===== src/rtl/csi2_pkt_parser.sv =====
// csi2_pkt_parser: CSI-2 header/ECC parser, long-packet payload streamer and short-packet strobe decoder
module csi2_pkt_parser #(
  parameter bit          CHECK_ECC = 1'b1,
  parameter logic [15:0] MAX_WC    = 16'hFFFF
) (
  input  logic        clk_i,
  input  logic        rst_i,
  input  logic        enable_i,
  input  logic [31:0] data_i,
  input  logic        valid_i,
  output logic [31:0] tdata_o,
  output logic        tvalid_o,
  output logic [3:0]  tkeep_o,
  output logic        tlast_o,
  output logic [1:0]  vc_o,
  output logic [5:0]  dt_o,
  output logic        frame_start_o,
  output logic        frame_end_o,
  output logic        line_start_o,
  output logic        line_end_o,
  output logic        eop_o,
  output logic        ecc_err_o
);
  typedef enum logic [1:0] {IDLE, PAYLOAD, CRC_TAIL} state_t;
  state_t state, state_n;
  logic [16:0] rem, rem_n;
  logic [31:0] tdata_n;
  logic [3:0]  tkeep_n;
  logic [1:0]  vc_n;
  logic [5:0]  dt_n, ecc;
  logic [15:0] wc;
  logic tvalid_n, tlast_n, fs_n, fe_n, ls_n, le_n, eop_n, err_n, is_long, hdr_bad;
  assign wc = data_i[23:8];
  // Hamming parity: each bit is the XOR of the header bits it covers
  assign ecc[0] = ^(data_i[23:0] & 24'hF12CB7);
  assign ecc[1] = ^(data_i[23:0] & 24'hF2555B);
  assign ecc[2] = ^(data_i[23:0] & 24'h749A6D);
  assign ecc[3] = ^(data_i[23:0] & 24'hB8E38E);
  assign ecc[4] = ^(data_i[23:0] & 24'hDF03F0);
  assign ecc[5] = ^(data_i[23:0] & 24'hEFFC00);
  assign is_long = data_i[5:4] != 2'b00;
  assign hdr_bad = (CHECK_ECC && ecc != data_i[29:24]) || (is_long && {1'b0, wc} > {1'b0, MAX_WC});
  always_comb begin
    state_n  = state;
    rem_n    = rem;
    tdata_n  = '0;
    tvalid_n = 1'b0;
    tkeep_n  = '0;
    tlast_n  = 1'b0;
    vc_n     = vc_o;
    dt_n     = dt_o;
    fs_n     = 1'b0;
    fe_n     = 1'b0;
    ls_n     = 1'b0;
    le_n     = 1'b0;
    eop_n    = 1'b0;
    err_n    = 1'b0;
    if (!enable_i) state_n = IDLE;
    else if (valid_i) begin
      case (state)
        IDLE: begin
          if (hdr_bad) begin
            err_n = 1'b1;
            eop_n = 1'b1;
          end else begin
            vc_n = data_i[7:6];
            dt_n = data_i[5:0];
            if (!is_long) begin
              eop_n = 1'b1;
              fs_n  = data_i[5:0] == 6'h00;
              fe_n  = data_i[5:0] == 6'h01;
              ls_n  = data_i[5:0] == 6'h02;
              le_n  = data_i[5:0] == 6'h03;
            end else begin
              rem_n   = {1'b0, wc};
              state_n = (wc == 16'd0) ? CRC_TAIL : PAYLOAD;
            end
          end
        end
        PAYLOAD: begin
          tvalid_n = 1'b1;
          tdata_n  = data_i;
          if (rem > 17'd4) begin
            tkeep_n = 4'hF;
            rem_n   = rem - 17'd4;
          end else begin
            // both CRC bytes fit in this word when at most two payload bytes are used
            tlast_n = 1'b1;
            tkeep_n = 4'hF >> (3'd4 - rem[2:0]);
            eop_n   = rem <= 17'd2;
            state_n = (rem <= 17'd2) ? IDLE : CRC_TAIL;
          end
        end
        default: begin
          eop_n   = 1'b1;
          state_n = IDLE;
        end
      endcase
    end
  end
  always_ff @(posedge clk_i or posedge rst_i) begin
    if (rst_i) begin
      state         <= IDLE;
      rem           <= '0;
      tdata_o       <= '0;
      tvalid_o      <= 1'b0;
      tkeep_o       <= '0;
      tlast_o       <= 1'b0;
      vc_o          <= '0;
      dt_o          <= '0;
      frame_start_o <= 1'b0;
      frame_end_o   <= 1'b0;
      line_start_o  <= 1'b0;
      line_end_o    <= 1'b0;
      eop_o         <= 1'b0;
      ecc_err_o     <= 1'b0;
    end else begin
      state         <= state_n;
      rem           <= rem_n;
      tdata_o       <= tdata_n;
      tvalid_o      <= tvalid_n;
      tkeep_o       <= tkeep_n;
      tlast_o       <= tlast_n;
      vc_o          <= vc_n;
      dt_o          <= dt_n;
      frame_start_o <= fs_n;
      frame_end_o   <= fe_n;
      line_start_o  <= ls_n;
      line_end_o    <= le_n;
      eop_o         <= eop_n;
      ecc_err_o     <= err_n;
    end
  end
endmodule


===== config.mk =====
export PLATFORM = ihp-sg13g2
export DESIGN_NAME = csi2_pkt_parser
export DESIGN_NICKNAME = d
export VERILOG_FILES = /design/src/rtl/csi2_pkt_parser.sv
export SDC_FILE = /design/constraint.sdc
export NUM_CORES = 1
export LEC_CHECK = 0
export ABC_AREA = 1
export ABC_CLOCK_PERIOD_IN_PS = 3900
export CAP_MARGIN = 40
export CORE_MARGIN = 20
export CORE_UTILIZATION = 40
export DETAILED_ROUTE_END_ITERATION = 8
export DONT_BUFFER_PORTS = 1
export HOLD_SLACK_MARGIN = 0.12
export PLACE_DENSITY = 0.64
export SLEW_MARGIN = 25
export SYNTH_ARGS = -nofsm -noshare
export SYNTH_HDL_FRONTEND = slang
export SYNTH_SLANG_ARGS = --single-unit

===== constraint.sdc =====
create_clock -name clk_i -period 3.9 [get_ports clk_i]
set_clock_uncertainty 0.15 [all_clocks]
set_input_delay 0 -clock clk_i [delete_from_list [all_inputs] [get_ports clk_i]]
set_output_delay 0 -clock clk_i [all_outputs]
set_load 0.005 [all_outputs]

# Word-level counts from Yosys, hierarchy flattened
# Cells that the tools add are included.
# totals
output_inout_bits	52
reg_bits	71
input_bits	36
# classes
n_shift	1
addsub	2
n_bitwise	1
eq_ne	12
muxes	56
order_cmp	2
n_reduce_logical	14
# op_table
operator	count
parity 24 bit	6
2-to-1 mux 32 bit	3
2-to-1 mux 17 bit	3
2-to-1 mux 1 bit	36
case mux 17 bit (2 select lines)	1
> comparator 17 x 3 -> 1 bit (second input constant)	1
less-or-equal comparator 17 x 2 -> 1 bit (second input constant)	1
subtractor 17 x 3 -> 17 bit (second input constant)	1
logical NOT 16 bit	1
2-to-1 mux 4 bit	4
2-to-1 mux 2 bit	7
equality test 6 x 2 -> 1 bit (second input constant)	2
!= test 3 bit (second input constant)	3
AND reduction 4 bit	2
equality test 6 x 1 -> 1 bit (second input constant)	1
logical NOT 6 bit	1
!= test 2 bit (second input constant)	3
!= test 6 bit	1
AND reduction 6 bit	1
case mux 2 bit (2 select lines)	1
nonzero test 2 bit	2
right shift 4 x 3 -> 4 bit (first input constant)	1
subtractor 3 bit (first input constant)	1
equality test 2 x 1 -> 1 bit (second input constant)	1
other kinds (4)	4

# Depth between registers and ports, before layout
# Gate-level depths: netlist of run 1.
# logic_depth
word_depth	7
mapped_depth	20
depth_no_buf	18

# Least setup slack after synthesis of run 1
# No wires, ideal clock.
# synth_timing
path_kind	reg2reg
start	register rem[2]
end	register rem[16]
stages_incl_launch_ff	14
slack_ps	2367
n_path_buf	0
arrival_ps	1262
setup_ps	121
period_less_slack_ps	1533
cell_sequence	dfrbpq_1 -> nor2_1 -> nand2_2 -> nor2_1 -> inv_1 -> nor2_1 -> inv_1 -> nor2_1 -> inv_2 -> nor3_2 -> nand2_2 -> o21ai_1 -> a21o_1 -> o21ai_1
# synth_via
elab_chain_cells	3
word_cells_on_any_way	6
# synth_rtl
item	line	rtl
start: declaration	26	logic [16:0] rem, rem_n;
start signal: assignment	119	rem <= rem_n;
subtractor 17 x 3 -> 17 bit / > comparator 17 x 3 -> 1 bit (equally long branches)	85, 83	
2-to-1 mux 17 bit / != test 2 bit (equally long branches)	-	
case mux 17 bit (2 select lines) / AND reduction 6 bit (equally long branches)	-	
# Parallel ways exist; a longest one is shown, timed or not. The select of a mux whose other input is x is not followed.
# A chain may end at the register's enable or synchronous reset.

# Worst setup path after layout of run 1
# layout_timing
start	input port data_i[0]
end	register rem[0]
# layout_via
elab_chain_cells	4
word_cells_on_any_way	6
# layout_rtl
item	line	rtl
start: declaration	9	input logic [31:0] data_i,
parity 24 bit (on tied branches)	35, 36, 37	
!= test 6 bit *	42	assign hdr_bad = (CHECK_ECC && ecc != data_i[29:24]) || (is_long && {1'b0, wc} > {1'b0, MAX_WC});
!= test 2 bit (no source line) *	-	
AND reduction 6 bit (no source line) *	-	
# Mark *: on every way between the ends. The rest lies on a longest branch, timed or not.

==> flow_results.xml, run 1 <==
<?xml version="1.0" encoding="UTF-8"?>
<metrics>
  <group name="floorplan">
    <metric name="effective_utilization_at_floorplan" unit="%">41.0</metric>
    <metric name="die-area" unit="mm2">0.0307</metric>
    <metric name="row_count" unit="">35</metric>
    <metric name="dieWidth" unit="um">175</metric>
    <metric name="tapcell.inserted" unit="">0</metric>
    <metric name="ios" unit="">88</metric>
    <metric name="core_area" unit="mm2">0.0178</metric>
    <metric name="chipHeight" unit="um">175</metric>
  </group>
  <group name="synth">
    <metric name="syn-instance-count" unit="">493</metric>
    <metric name="synthSimpleGateAreaFrac" unit="%">25.7</metric>
    <metric name="synth.top_cell.area_share" unit="%">47.5</metric>
    <metric name="post-synth-top-area-cell" unit="">sg13g2_dfrbpq_1</metric>
    <metric name="synth.net_count" unit="">529</metric>
    <metric name="synth_area_leaders" unit="">sg13g2_dfrbpq_1, sg13g2_nand2_1, sg13g2_xnor2_1</metric>
    <metric name="syn-mean-instance-area" unit="um2">14.9</metric>
    <metric name="ys_seq_elements" unit="">71</metric>
    <metric name="synth_warnings" unit="">1</metric>
    <metric name="seq_area_frac_synth" unit="%">47.5</metric>
    <metric name="synth_xor_area_share" unit="%">12.1</metric>
    <metric name="synthDistinctLibCells" unit="">28</metric>
    <metric name="compound_gate_portion_of_the_synthesized_area" unit="%">6.39</metric>
    <metric name="post_synth_instance_area" unit="mm2">0.00732</metric>
    <metric name="synth.area.mux_share" unit="%">0</metric>
    <metric name="yosys_most_used_dff" unit="">sg13g2_dfrbpq_1</metric>
    <metric name="main_combinational_cell_family_by_area_after_synthesis" unit="">simple AND/OR/NAND/NOR gates</metric>
  </group>
  <group name="final_layout">
    <metric name="antenna_cells_inserted" unit="">0</metric>
    <metric name="area.growth.synth_to_final" unit="%">23.3</metric>
    <metric name="final_net_count" unit="">636</metric>
    <metric name="postLayoutCellArea" unit="mm2">0.00903</metric>
    <metric name="layout.cells.non_filler" unit="">607</metric>
    <metric name="most-common-layout-cells" unit="">sg13g2_nand2_1, sg13g2_dlygate4sd3_1, sg13g2_dfrbpq_1, sg13g2_nor2_1, sg13g2_inv_1</metric>
    <metric name="layout_commonest_cell" unit="">sg13g2_nand2_1</metric>
    <metric name="post_route_cells_drive_above_1_share" unit="%">4.61</metric>
  </group>
  <group name="critical_path">
    <metric name="rrSetupSlack" unit="ns">1.59</metric>
    <metric name="crit_path_frequent_cell" unit="">sg13g2_nand2_1</metric>
    <metric name="regToRegEndpoint" unit="">state[0]</metric>
    <metric name="cp.buffers_inverters" unit="">5</metric>
    <metric name="cpLargestDelayFamily" unit="">buffers and inverters</metric>
    <metric name="crit_path_top_delay_cell" unit="">sg13g2_dlygate4sd3_1</metric>
    <metric name="timing.critical_path.slowest_cell_delay" unit="ns">0.45</metric>
    <metric name="path_cells" unit="">dlygate4sd3_1 &gt; dlygate4sd3_1 &gt; inv_1 &gt; nand2_1 &gt; nand2_1 &gt; nand2_1 &gt; nand2_1 &gt; xnor2_1 &gt; nand2_1 &gt; nand3_1 &gt; nand2_1 &gt; nor2_2 &gt; nand2_1 &gt; nor2b_1 &gt; nand2_2 &gt; dlygate4sd3_1 &gt; o21ai_1 &gt; dlygate4sd3_1</metric>
    <metric name="crit_path_end_kind" unit="">register</metric>
    <metric name="r2r.worst_path.cells" unit="">12</metric>
    <metric name="critical_path_depth" unit="">18</metric>
    <metric name="critical_path_peak_fanout" unit="">5</metric>
    <metric name="reg2reg_from" unit="">rem[2]</metric>
    <metric name="startpoint_type" unit="">primary input</metric>
    <metric name="data_arrival_at_the_endpoint_of_the_critical_path" unit="ns">2.80</metric>
    <metric name="setup.worst_path.class" unit="">in -&gt; reg</metric>
    <metric name="critical_path_required" unit="ns">3.97</metric>
  </group>
  <group name="timing">
    <metric name="relative_slew_slack" unit="%">85.9</metric>
    <metric name="final_critical_path_required_period" unit="ns">2.73</metric>
    <metric name="slew_violations" unit="">0</metric>
    <metric name="setup_total_negative_slack" unit="ns">0</metric>
    <metric name="setup_viol" unit="">0</metric>
    <metric name="layout_setup_ws" unit="ns">1.17</metric>
    <metric name="worst_pin_slew" unit="ns">0.352</metric>
    <metric name="drv_fanout" unit="">1</metric>
    <metric name="timing.final.hold_violations" unit="">0</metric>
    <metric name="max_freq" unit="MHz">367</metric>
    <metric name="finalCritPeriodShare" unit="%">69.9</metric>
    <metric name="unrepaired_setup_endpoints_after_global_routing" unit="">no</metric>
  </group>
  <group name="route">
    <metric name="detail_routed_via_count_per_cell" unit="">5.78</metric>
    <metric name="avgRoutedWirePerCell" unit="um">27.5</metric>
    <metric name="detail_route.iter0.violations" unit="">146</metric>
    <metric name="ant_nets" unit="">0</metric>
    <metric name="detailroute.via_count" unit="">3507</metric>
    <metric name="drtPass1Iterations" unit="">4</metric>
    <metric name="drc_errors" unit="">0</metric>
    <metric name="totalWireLength" unit="mm">16.7</metric>
  </group>
  <group name="power_and_ir_drop">
    <metric name="ir_drop" unit="uV">2080</metric>
    <metric name="p_int" unit="mW">1.59</metric>
    <metric name="power.share.sequential" unit="%">57.4</metric>
    <metric name="clock_power_share" unit="%">26.5</metric>
    <metric name="p_per_area" unit="mW/mm2">225</metric>
    <metric name="power.share.switching" unit="%">22.1</metric>
    <metric name="power_frac_comb" unit="%">16.1</metric>
    <metric name="p_sw" unit="uW">450</metric>
    <metric name="power.static_leakage" unit="nW">613</metric>
  </group>
  <group name="min_path">
    <metric name="hold_class" unit="">in -&gt; reg</metric>
    <metric name="hold_depth" unit="">7</metric>
    <metric name="hold_end" unit="">ecc_err_o</metric>
    <metric name="min_from" unit="">data_i[22]</metric>
  </group>
  <group name="outcome">
    <metric name="run_status" unit="">finished with violations</metric>
    <metric name="failing_checks" unit="">fanout limit</metric>
  </group>
  <group name="cts">
    <metric name="worstSkewPairLatency" unit="ns">0.33</metric>
    <metric name="cts_tree" unit="">built</metric>
    <metric name="cts_inserted_buffers" unit="">17</metric>
    <metric name="clock_tree.root_cell" unit="">sg13g2_buf_4</metric>
    <metric name="cts-root-to-sink-buffers" unit="">2</metric>
    <metric name="path_clk_slew" unit="ns">0.03</metric>
    <metric name="cts_setup_buffers" unit="">0</metric>
    <metric name="clock_sinks" unit="">71</metric>
    <metric name="cts-htree-levels" unit="">4</metric>
  </group>
  <group name="placed_design">
    <metric name="place_hpwl" unit="mm">11.6</metric>
    <metric name="placed_cells_incl_taps" unit="">494</metric>
    <metric name="placed_cell_area" unit="mm2">0.00717</metric>
    <metric name="port_buffers" unit="">0</metric>
    <metric name="place_worst_setup_slack" unit="ns">1.99</metric>
    <metric name="gp_congestion" unit="">0.542</metric>
  </group>
  <group name="grt">
    <metric name="grt_antenna_before_repair" unit="">0</metric>
    <metric name="gr-usage-metal4" unit="%">0</metric>
    <metric name="first_global_vias" unit="">3643</metric>
    <metric name="grt_overflow" unit="">0</metric>
    <metric name="largest_net_degree_at_the_start_of_global_routing" unit="">17</metric>
    <metric name="grtUsagemetal3" unit="%">12.4</metric>
    <metric name="grt_pass1_wl" unit="mm">25.7</metric>
    <metric name="grt_util_all_layers" unit="%">7.58</metric>
    <metric name="groute.layer.metal2.usage" unit="%">18.7</metric>
    <metric name="grt_most_used_layer" unit="">Metal2</metric>
  </group>
  <group name="run">
    <metric name="drv_cap" unit="">0</metric>
  </group>
</metrics>
[kinds of logic after synthesis]
logic type / Yosys count
AND/OR/NAND/NOR: 237
XOR/XNOR: 61
buffers and inverters: 74
AO/OA/AOI/OAI: 50
flip-flops: 71
[worst max-delay path by stage]
stage,endpoint,start,slack [ns]
4_1_cts,rem[0],data_i[0],1.22
3_3_place_gp,rem[12],rem[2],2.01
3_5_place_dp,rem[13],rem[2],1.99
5_1_grt,rem[0],data_i[0],1.02
6_report,rem[0],data_i[0],1.17
2_1_floorplan,dt_o[0],rst_i,2.30
[registers in the layout, summed over array words and instances (netlist names)]
register       cells
ecc_err_o          1
tdata_o           32
vc_o               2
line_end_o         1
tkeep_o            4
tlast_o            1
tvalid_o           1
state              2
dt_o               6
rem               17
frame_start_o      1
eop_o              1
frame_end_o        1
line_start_o       1
[power by group through the flow]
stage	clock [mW]	sequential [mW]	combinational (mW)
6_report	0.540	1.17	0.329
5_1_grt	0.579	1.18	0.368
2_1_floorplan	0	1.16	0.233
3_5_place_dp	0	1.18	0.269
3_3_place_gp	0	1.18	0.263
4_1_cts	0.547	1.17	0.324
[per-layer routing]
metal | share of wire (%) | wire, um
Metal2 | 51 | 8440
Metal3 | 47 | 7840
Metal4 | 2.3 | 387
Metal5 | 0 | 0
[per-stage QoR]
stage          total power [mW]  hold WS, ns  utilization [%]
4_1_cts                    2.04        0.121             50.4
2_1_floorplan              1.39      -0.0599                -
3_5_place_dp               1.45      -0.0847             40.2
6_report                   2.04        0.104             50.6
3_3_place_gp               1.44      -0.0845             40.2
5_1_grt                    2.13        0.149             50.6
[repair_timing]
| action | CTS | global route |
|---|---|---|
| hold buffers | 85 | 2 |
| hold endpoints to repair | 84 | 2 |
| resized for setup | 0 | 0 |
[layout make-up]
type,count,area (um2)
Clock buffer,17,392
Fill cell,1016,8810
Multi-Input combinational cell,348,3240
Sequential cell,71,3480
Clock inverter,9,49.0
Inverter,51,281
Timing Repair Buffer,111,1590
[worst min-delay path: cells and delay by family]
family	cells	cell delay, ns
XOR/XNOR	4	0.34
AND/OR/NAND/NOR	3	0.19
[Yosys cell counts, types with 3 or more instances]
| cell | number |
|---|---|
| sg13g2_buf_4 | 3 |
| sg13g2_buf_1 | 8 |
| sg13g2_xnor2_1 | 47 |
| sg13g2_dfrbpq_1 | 71 |
| sg13g2_and2_1 | 3 |
| sg13g2_inv_1 | 49 |
| sg13g2_nor3_1 | 4 |
| sg13g2_buf_8 | 3 |
| sg13g2_o21ai_1 | 20 |
| sg13g2_buf_2 | 7 |
| sg13g2_nand2_2 | 7 |
| sg13g2_nor2b_1 | 15 |
| sg13g2_nor4_1 | 5 |
| sg13g2_nand3_1 | 18 |
| sg13g2_nand2_1 | 114 |
| sg13g2_a22oi_1 | 6 |
| sg13g2_nand4_1 | 4 |
| sg13g2_a21oi_1 | 23 |
| sg13g2_nor2_1 | 60 |
| sg13g2_xor2_1 | 14 |
Power figures use the tool's default switching activity.
==> run 2: changes to the inputs <==
--- a/config.mk
+++ b/config.mk
@@ -6,14 +6,14 @@
 export NUM_CORES = 1
 export LEC_CHECK = 0
 export ABC_AREA = 1
-export ABC_CLOCK_PERIOD_IN_PS = 3900
+export ABC_CLOCK_PERIOD_IN_PS = 2500
 export CAP_MARGIN = 40
 export CORE_MARGIN = 20
 export CORE_UTILIZATION = 40
 export DETAILED_ROUTE_END_ITERATION = 8
 export DONT_BUFFER_PORTS = 1
 export HOLD_SLACK_MARGIN = 0.12
-export PLACE_DENSITY = 0.64
+export PLACE_DENSITY = 0.66
 export SLEW_MARGIN = 25
 export SYNTH_ARGS = -nofsm -noshare
 export SYNTH_HDL_FRONTEND = slang
==> constraint.sdc (replaced) <==
create_clock -name clk_i -period 2.5 [get_ports clk_i]
set_clock_uncertainty 0.15 [all_clocks]
set_input_delay 0 -clock clk_i [delete_from_list [all_inputs] [get_ports clk_i]]
set_output_delay 0 -clock clk_i [all_outputs]
set_load 0.005 [all_outputs]
==> run 2 against run 1 <==
The run still ends with fanout limit unresolved. Non-clock buffer count fell by 5. Combinational power increased by 55%. First-iteration DRC count grew 69%. Sequential power up 56%.
==> flow_results.xml, run 2 (synthesis gave the netlist of run 1 again) <==
<?xml version="1.0" encoding="UTF-8"?>
<metrics>
  <group name="cts">
    <metric name="cts_tree" unit="">built</metric>
    <metric name="worstSkewPairLatency" unit="ns">0.34</metric>
    <metric name="cts-root-to-sink-buffers" unit="">2</metric>
    <metric name="cts-htree-levels" unit="">4</metric>
    <metric name="clock_tree.root_cell" unit="">sg13g2_buf_4</metric>
    <metric name="cts_inserted_buffers" unit="">17</metric>
    <metric name="path_clk_slew" unit="ns">0.03</metric>
    <metric name="clock_sinks" unit="">71</metric>
  </group>
  <group name="critical_path">
    <metric name="data_arrival_at_the_endpoint_of_the_critical_path" unit="ns">2.43</metric>
    <metric name="reg2reg_from" unit="">state[0]</metric>
    <metric name="startpoint_type" unit="">primary input</metric>
    <metric name="critical_path_peak_fanout" unit="">4</metric>
    <metric name="critical_path_required" unit="ns">2.57</metric>
    <metric name="crit_path_end_kind" unit="">register</metric>
    <metric name="setup.worst_path.class" unit="">in -&gt; reg</metric>
    <metric name="worstSetupStartpoint" unit="">data_i[5]</metric>
  </group>
  <group name="floorplan">
    <metric name="ios" unit="">88</metric>
    <metric name="dieWidth" unit="um">175</metric>
    <metric name="row_count" unit="">35</metric>
    <metric name="effective_utilization_at_floorplan" unit="%">41.0</metric>
    <metric name="chipHeight" unit="um">175</metric>
    <metric name="die-area" unit="mm2">0.0307</metric>
    <metric name="tapcell.inserted" unit="">0</metric>
    <metric name="core_area" unit="mm2">0.0178</metric>
  </group>
  <group name="timing">
    <metric name="setup_viol" unit="">0</metric>
    <metric name="timing.final.hold_violations" unit="">0</metric>
    <metric name="setup_total_negative_slack" unit="ns">0</metric>
    <metric name="unrepaired_setup_endpoints_after_global_routing" unit="">no</metric>
    <metric name="layout_setup_ws" unit="ns">0.141</metric>
    <metric name="slew_violations" unit="">0</metric>
    <metric name="max_freq" unit="MHz">424</metric>
    <metric name="worst_pin_slew" unit="ns">0.263</metric>
    <metric name="final_critical_path_required_period" unit="ns">2.36</metric>
    <metric name="drv_fanout" unit="">1</metric>
    <metric name="hold_slack" unit="ns">0.127</metric>
    <metric name="relative_slew_slack" unit="%">89.5</metric>
    <metric name="finalCritPeriodShare" unit="%">94.3</metric>
  </group>
  <group name="grt">
    <metric name="grt_util_all_layers" unit="%">7.64</metric>
    <metric name="grt_overflow" unit="">0</metric>
    <metric name="grt_antenna_before_repair" unit="">0</metric>
    <metric name="largest_net_degree_at_the_start_of_global_routing" unit="">17</metric>
    <metric name="grtUsagemetal3" unit="%">12.2</metric>
    <metric name="grt_most_used_layer" unit="">Metal2</metric>
    <metric name="first_global_vias" unit="">3706</metric>
    <metric name="grt_pass1_wl" unit="mm">26.1</metric>
    <metric name="groute.layer.metal2.usage" unit="%">19.0</metric>
    <metric name="gr-usage-metal4" unit="%">0.132</metric>
  </group>
  <group name="power_and_ir_drop">
    <metric name="p_int" unit="mW">2.47</metric>
    <metric name="ir_drop" unit="uV">12600</metric>
    <metric name="p_sw" unit="uW">690</metric>
    <metric name="power.static_leakage" unit="nW">611</metric>
    <metric name="clock_power_share" unit="%">26.2</metric>
    <metric name="power_frac_comb" unit="%">16.1</metric>
    <metric name="p_per_area" unit="mW/mm2">353</metric>
    <metric name="power.share.switching" unit="%">21.9</metric>
    <metric name="power.share.sequential" unit="%">57.7</metric>
  </group>
  <group name="route">
    <metric name="totalWireLength" unit="mm">16.7</metric>
    <metric name="avgRoutedWirePerCell" unit="um">27.8</metric>
    <metric name="ant_nets" unit="">0</metric>
    <metric name="detail_routed_via_count_per_cell" unit="">5.84</metric>
    <metric name="detail_route.iter0.violations" unit="">247</metric>
    <metric name="drtPass1Iterations" unit="">4</metric>
    <metric name="detailroute.via_count" unit="">3518</metric>
    <metric name="drc_errors" unit="">0</metric>
  </group>
  <group name="final_layout">
    <metric name="layout.cells.non_filler" unit="">602</metric>
    <metric name="total_area_of_multi_input_combinational_cells" unit="mm2">0.00324</metric>
    <metric name="seqCellArea" unit="mm2">0.00348</metric>
    <metric name="post_route_cells_drive_above_1_share" unit="%">4.98</metric>
    <metric name="max_ffs_per_register" unit="">32</metric>
    <metric name="layout_commonest_cell" unit="">sg13g2_nand2_1</metric>
    <metric name="antenna_cells_inserted" unit="">0</metric>
    <metric name="most-common-layout-cells" unit="">sg13g2_nand2_1, sg13g2_dlygate4sd3_1, sg13g2_dfrbpq_1, sg13g2_nor2_1, sg13g2_inv_1</metric>
    <metric name="max_flop_register" unit="">tdata_o</metric>
    <metric name="final.fill_count" unit="">1045</metric>
    <metric name="area.growth.synth_to_final" unit="%">21.9</metric>
    <metric name="layout_top_registers" unit="">tdata_o: 32 flops, rem: 17 flops, dt_o: 6 flops</metric>
    <metric name="final_net_count" unit="">631</metric>
    <metric name="postLayoutCellArea" unit="mm2">0.00893</metric>
  </group>
  <group name="min_path">
    <metric name="hold_class" unit="">in -&gt; reg</metric>
    <metric name="min_from" unit="">data_i[21]</metric>
  </group>
  <group name="placed_design">
    <metric name="placed_cells_incl_taps" unit="">494</metric>
    <metric name="port_buffers" unit="">0</metric>
    <metric name="gp_congestion" unit="">0.547</metric>
    <metric name="place_hpwl" unit="mm">11.8</metric>
    <metric name="placed_cell_area" unit="mm2">0.00717</metric>
    <metric name="place_worst_setup_slack" unit="ns">0.625</metric>
  </group>
  <group name="outcome">
    <metric name="failing_checks" unit="">fanout limit</metric>
    <metric name="run_status" unit="">finished with violations</metric>
  </group>
  <group name="run">
    <metric name="drv_cap" unit="">0</metric>
  </group>
</metrics>
==> run 2: worst paths after layout <==
path                            slack [ns]  cells after the start            to
worst max-delay path                  0.14                     10  line_start_o
worst min-delay path                  0.13                     11       vc_o[1]
worst max register to register        0.47                      9   tdata_o[26]
worst min register to register        0.16                      2       rem[14]
max in group asynchronous             1.39                      5       vc_o[1]
min in group asynchronous             0.30                      3  line_start_o
==> run 2: through the flow <==
step                utilization, %  total power, mW
floorplan                        -             2.17
global placement              40.2             2.24
detailed placement            40.2             2.26
CTS                           50.0             3.16
global route                  50.0             3.29
finish                        50.0             3.16
==> run 2: layout make-up <==
class	instances	share of cell area (%)
timing repair buffer	106	16.6
multi-input combinational	348	36.3
sequential	71	39.0
clock inverter	9	0.549
inverter	51	3.17
clock buffer	17	4.39
==> run 2: routing by layer <==
metal,wire length [um],share of wire [%]
Metal2,8520,51
Metal3,7750,46
Metal4,474,2.8
Metal5,0,0
==> run 2: timing repair <==
action	CTS	global route
setup buffers	0	3
endpoints found under the hold margin	96	0
resized for setup	0	2
hold buffers	80	0
setup endpoints to repair	0	5
==> run 2: power by group through the flow <==
stage | combinational [mW] | sequential, mW | clock [mW]
2_1_floorplan | 0.364 | 1.81 | 0
3_3_place_gp | 0.409 | 1.83 | 0
3_5_place_dp | 0.421 | 1.84 | 0
4_1_cts | 0.501 | 1.82 | 0.836
5_1_grt | 0.573 | 1.84 | 0.881
6_report | 0.509 | 1.82 | 0.826
==> run 2: critical path: stages <==
cell,delay (ns)
sg13g2_dlygate4sd3_1,0.37
sg13g2_inv_1,0.07
sg13g2_nand2_2,0.08
sg13g2_dlygate4sd3_1,0.43
sg13g2_inv_1,0.06
sg13g2_nand4_1,0.10
sg13g2_dlygate4sd3_1,0.42
sg13g2_dlygate4sd3_1,0.40
sg13g2_nor3_1,0.11
sg13g2_dlygate4sd3_1,0.38
==> run 3: changes to the inputs <==
--- a/config.mk
+++ b/config.mk
@@ -12,6 +12,7 @@
 export CORE_UTILIZATION = 40
 export DETAILED_ROUTE_END_ITERATION = 8
 export DONT_BUFFER_PORTS = 1
+export GPL_TIMING_DRIVEN = 0
 export HOLD_SLACK_MARGIN = 0.12
 export PLACE_DENSITY = 0.66
 export SLEW_MARGIN = 25
==> run 3 against run 2 <==
The run still ends with fanout limit unresolved. Count of clock-buffer cells in the layout unchanged. Sequential power about the same. Fmax down 0.52%. Combinational power up 2%. Worst hold slack better by 0.0012 ns. Setup slack worse by 0.012 ns. Final cell count up 2.2%.
==> flow_results.xml, run 3 (synthesis gave the netlist of run 1 again) <==
<?xml version="1.0" encoding="UTF-8"?>
<metrics>
  <group name="outcome">
    <metric name="run_status" unit="">finished with violations</metric>
    <metric name="failing_checks" unit="">fanout limit</metric>
  </group>
  <group name="timing">
    <metric name="relative_slew_slack" unit="%">88.4</metric>
    <metric name="timing.final.hold_violations" unit="">0</metric>
    <metric name="setup_viol" unit="">0</metric>
    <metric name="max_freq" unit="MHz">422</metric>
    <metric name="final_critical_path_required_period" unit="ns">2.37</metric>
    <metric name="unrepaired_setup_endpoints_after_global_routing" unit="">no</metric>
    <metric name="slew_violations" unit="">0</metric>
    <metric name="worst_pin_slew" unit="ns">0.292</metric>
    <metric name="setup_total_negative_slack" unit="ns">0</metric>
    <metric name="drv_fanout" unit="">1</metric>
    <metric name="finalCritPeriodShare" unit="%">94.8</metric>
  </group>
  <group name="final_layout">
    <metric name="most-common-layout-cells" unit="">sg13g2_nand2_1, sg13g2_dlygate4sd3_1, sg13g2_dfrbpq_1, sg13g2_nor2_1, sg13g2_inv_1</metric>
    <metric name="max_flop_register" unit="">tdata_o</metric>
    <metric name="layout_commonest_cell" unit="">sg13g2_nand2_1</metric>
    <metric name="layout_top_registers" unit="">tdata_o: 32 flops, rem: 17 flops, dt_o: 6 flops</metric>
    <metric name="post_route_cells_drive_above_1_share" unit="%">7.48</metric>
    <metric name="final_net_count" unit="">644</metric>
    <metric name="max_ffs_per_register" unit="">32</metric>
    <metric name="area.growth.synth_to_final" unit="%">24.6</metric>
    <metric name="antenna_cells_inserted" unit="">0</metric>
    <metric name="postLayoutCellArea" unit="mm2">0.00912</metric>
    <metric name="layout.cells.non_filler" unit="">615</metric>
    <metric name="final_core_utilization" unit="%">51.1</metric>
  </group>
  <group name="floorplan">
    <metric name="dieWidth" unit="um">175</metric>
    <metric name="core_area" unit="mm2">0.0178</metric>
    <metric name="effective_utilization_at_floorplan" unit="%">41.0</metric>
    <metric name="die-area" unit="mm2">0.0307</metric>
    <metric name="ios" unit="">88</metric>
    <metric name="tapcell.inserted" unit="">0</metric>
    <metric name="row_count" unit="">35</metric>
    <metric name="chipHeight" unit="um">175</metric>
  </group>
  <group name="cts">
    <metric name="cts_tree" unit="">built</metric>
    <metric name="cts_inserted_buffers" unit="">17</metric>
    <metric name="clock_tree.root_cell" unit="">sg13g2_buf_4</metric>
    <metric name="cts-root-to-sink-buffers" unit="">2</metric>
    <metric name="path_clk_slew" unit="ns">0.03</metric>
    <metric name="clock_sinks" unit="">71</metric>
    <metric name="worstSkewPairLatency" unit="ns">0.34</metric>
    <metric name="cts-htree-levels" unit="">4</metric>
  </group>
  <group name="route">
    <metric name="drc_errors" unit="">0</metric>
    <metric name="totalWireLength" unit="mm">16.6</metric>
    <metric name="detail_routed_via_count_per_cell" unit="">5.74</metric>
    <metric name="drtPass1Iterations" unit="">4</metric>
    <metric name="avgRoutedWirePerCell" unit="um">26.9</metric>
    <metric name="ant_nets" unit="">0</metric>
    <metric name="detailroute.via_count" unit="">3532</metric>
    <metric name="detail_route.iter0.violations" unit="">187</metric>
  </group>
  <group name="grt">
    <metric name="grt_overflow" unit="">0</metric>
    <metric name="grt_antenna_before_repair" unit="">0</metric>
    <metric name="grt_pass1_wl" unit="mm">25.3</metric>
    <metric name="first_global_vias" unit="">3594</metric>
    <metric name="largest_net_degree_at_the_start_of_global_routing" unit="">17</metric>
    <metric name="grt_util_all_layers" unit="%">7.47</metric>
  </group>
  <group name="placed_design">
    <metric name="placed_cells_incl_taps" unit="">516</metric>
    <metric name="port_buffers" unit="">0</metric>
    <metric name="placed_cell_area" unit="mm2">0.00749</metric>
    <metric name="place_hpwl" unit="mm">12.2</metric>
    <metric name="gp_congestion" unit="">0.543</metric>
  </group>
  <group name="critical_path">
    <metric name="crit_path_frequent_cell" unit="">sg13g2_nand2_1</metric>
    <metric name="crit_path_top_delay_cell" unit="">sg13g2_dlygate4sd3_1</metric>
    <metric name="data_arrival_at_the_endpoint_of_the_critical_path" unit="ns">2.44</metric>
    <metric name="critical_path_peak_fanout" unit="">5</metric>
    <metric name="timing.critical_path.slowest_cell_delay" unit="ns">0.38</metric>
    <metric name="critical_path_required" unit="ns">2.57</metric>
    <metric name="startpoint_type" unit="">primary input</metric>
    <metric name="setup.worst_path.class" unit="">in -&gt; reg</metric>
    <metric name="crit_path_end_kind" unit="">register</metric>
    <metric name="path_cells" unit="">dlygate4sd3_1 &gt; buf_2 &gt; xnor2_1 &gt; nand2_1 &gt; nand2_1 &gt; xor2_1 &gt; nand2_1 &gt; nand2_1 &gt; nand3_1 &gt; nor2_2 &gt; nand3_1 &gt; nand2_2 &gt; nand2_1 &gt; nand3_1 &gt; dlygate4sd3_1 &gt; nand2_1 &gt; dlygate4sd3_1</metric>
  </group>
  <group name="power_and_ir_drop">
    <metric name="ir_drop" unit="uV">5810</metric>
    <metric name="power.static_leakage" unit="nW">609</metric>
    <metric name="p_per_area" unit="mW/mm2">348</metric>
  </group>
  <group name="run">
    <metric name="drv_cap" unit="">0</metric>
  </group>
  <group name="min_path">
    <metric name="hold_class" unit="">in -&gt; reg</metric>
  </group>
</metrics>
run 3: layout make-up:
cell class,instances,area (um2)
plain buffers,23,327
clock buffers,17,392
clock inverters,9,49.0
fillers,1004,8720
inverters,51,281
multi-input cells,348,3240
flip-flops and latches,71,3480
repair buffers,96,1350
run 3: metrics by stage:
stage	setup slack, ns	hold slack, ns	power, mW
5_1_grt	0.00151	0.131	3.30
4_1_cts	0.0193	0.121	3.19
3_5_place_dp	0.220	-0.0570	2.28
6_report	0.129	0.128	3.17
2_1_floorplan	0.904	-0.0599	2.17
3_3_place_gp	0.450	-0.0589	2.26
run 3: report_power, final:
| group | switching (mW) | internal, mW |
|---|---|---|
| Combinational | 0.276 | 0.244 |
| Clock | 0.341 | 0.493 |
| Sequential | 0.0847 | 1.73 |
| Total | 0.701 | 2.47 |
run 3: metal layers:
metal   vias to the layer above  GRT usage [%]  routed length [um]
Metal1                     1824              -                   -
Metal2                     1637           18.4                8300
Metal3                       71           12.1                7740
Metal4                        0          0.162                 517
Metal5                        -              0                   0
run 3: critical path: cells and delay by family:
family,cells,cell delay (ns)
buffers and inverters,4,1.24
xor gates and xnor gates,2,0.32
and+or+nand+nor,11,0.88
run 3: path summary, 6_finish.rpt:
check                      startpoint          end  slack, ns  cells past startpoint
setup / recovery           data_i[11]     state[0]       0.13                     17
hold / removal              data_i[0]  frame_end_o       0.13                      4
setup reg to reg               rem[4]     state[0]       0.26                     12
hold reg to reg               rem[14]      rem[14]       0.15                      2
max in group asynchronous       rst_i  tdata_o[12]       1.13                      6
min in group asynchronous       rst_i  tdata_o[16]       0.19                      3
run 3: what timing repair did:
action | 4_1_cts | 5_1_grt
endpoints found under the setup margin | 0 | 12
endpoints found under the hold margin | 78 | 0
hold buffers | 73 | 0
resized for setup | 0 | 3
setup buffers | 0 | 1
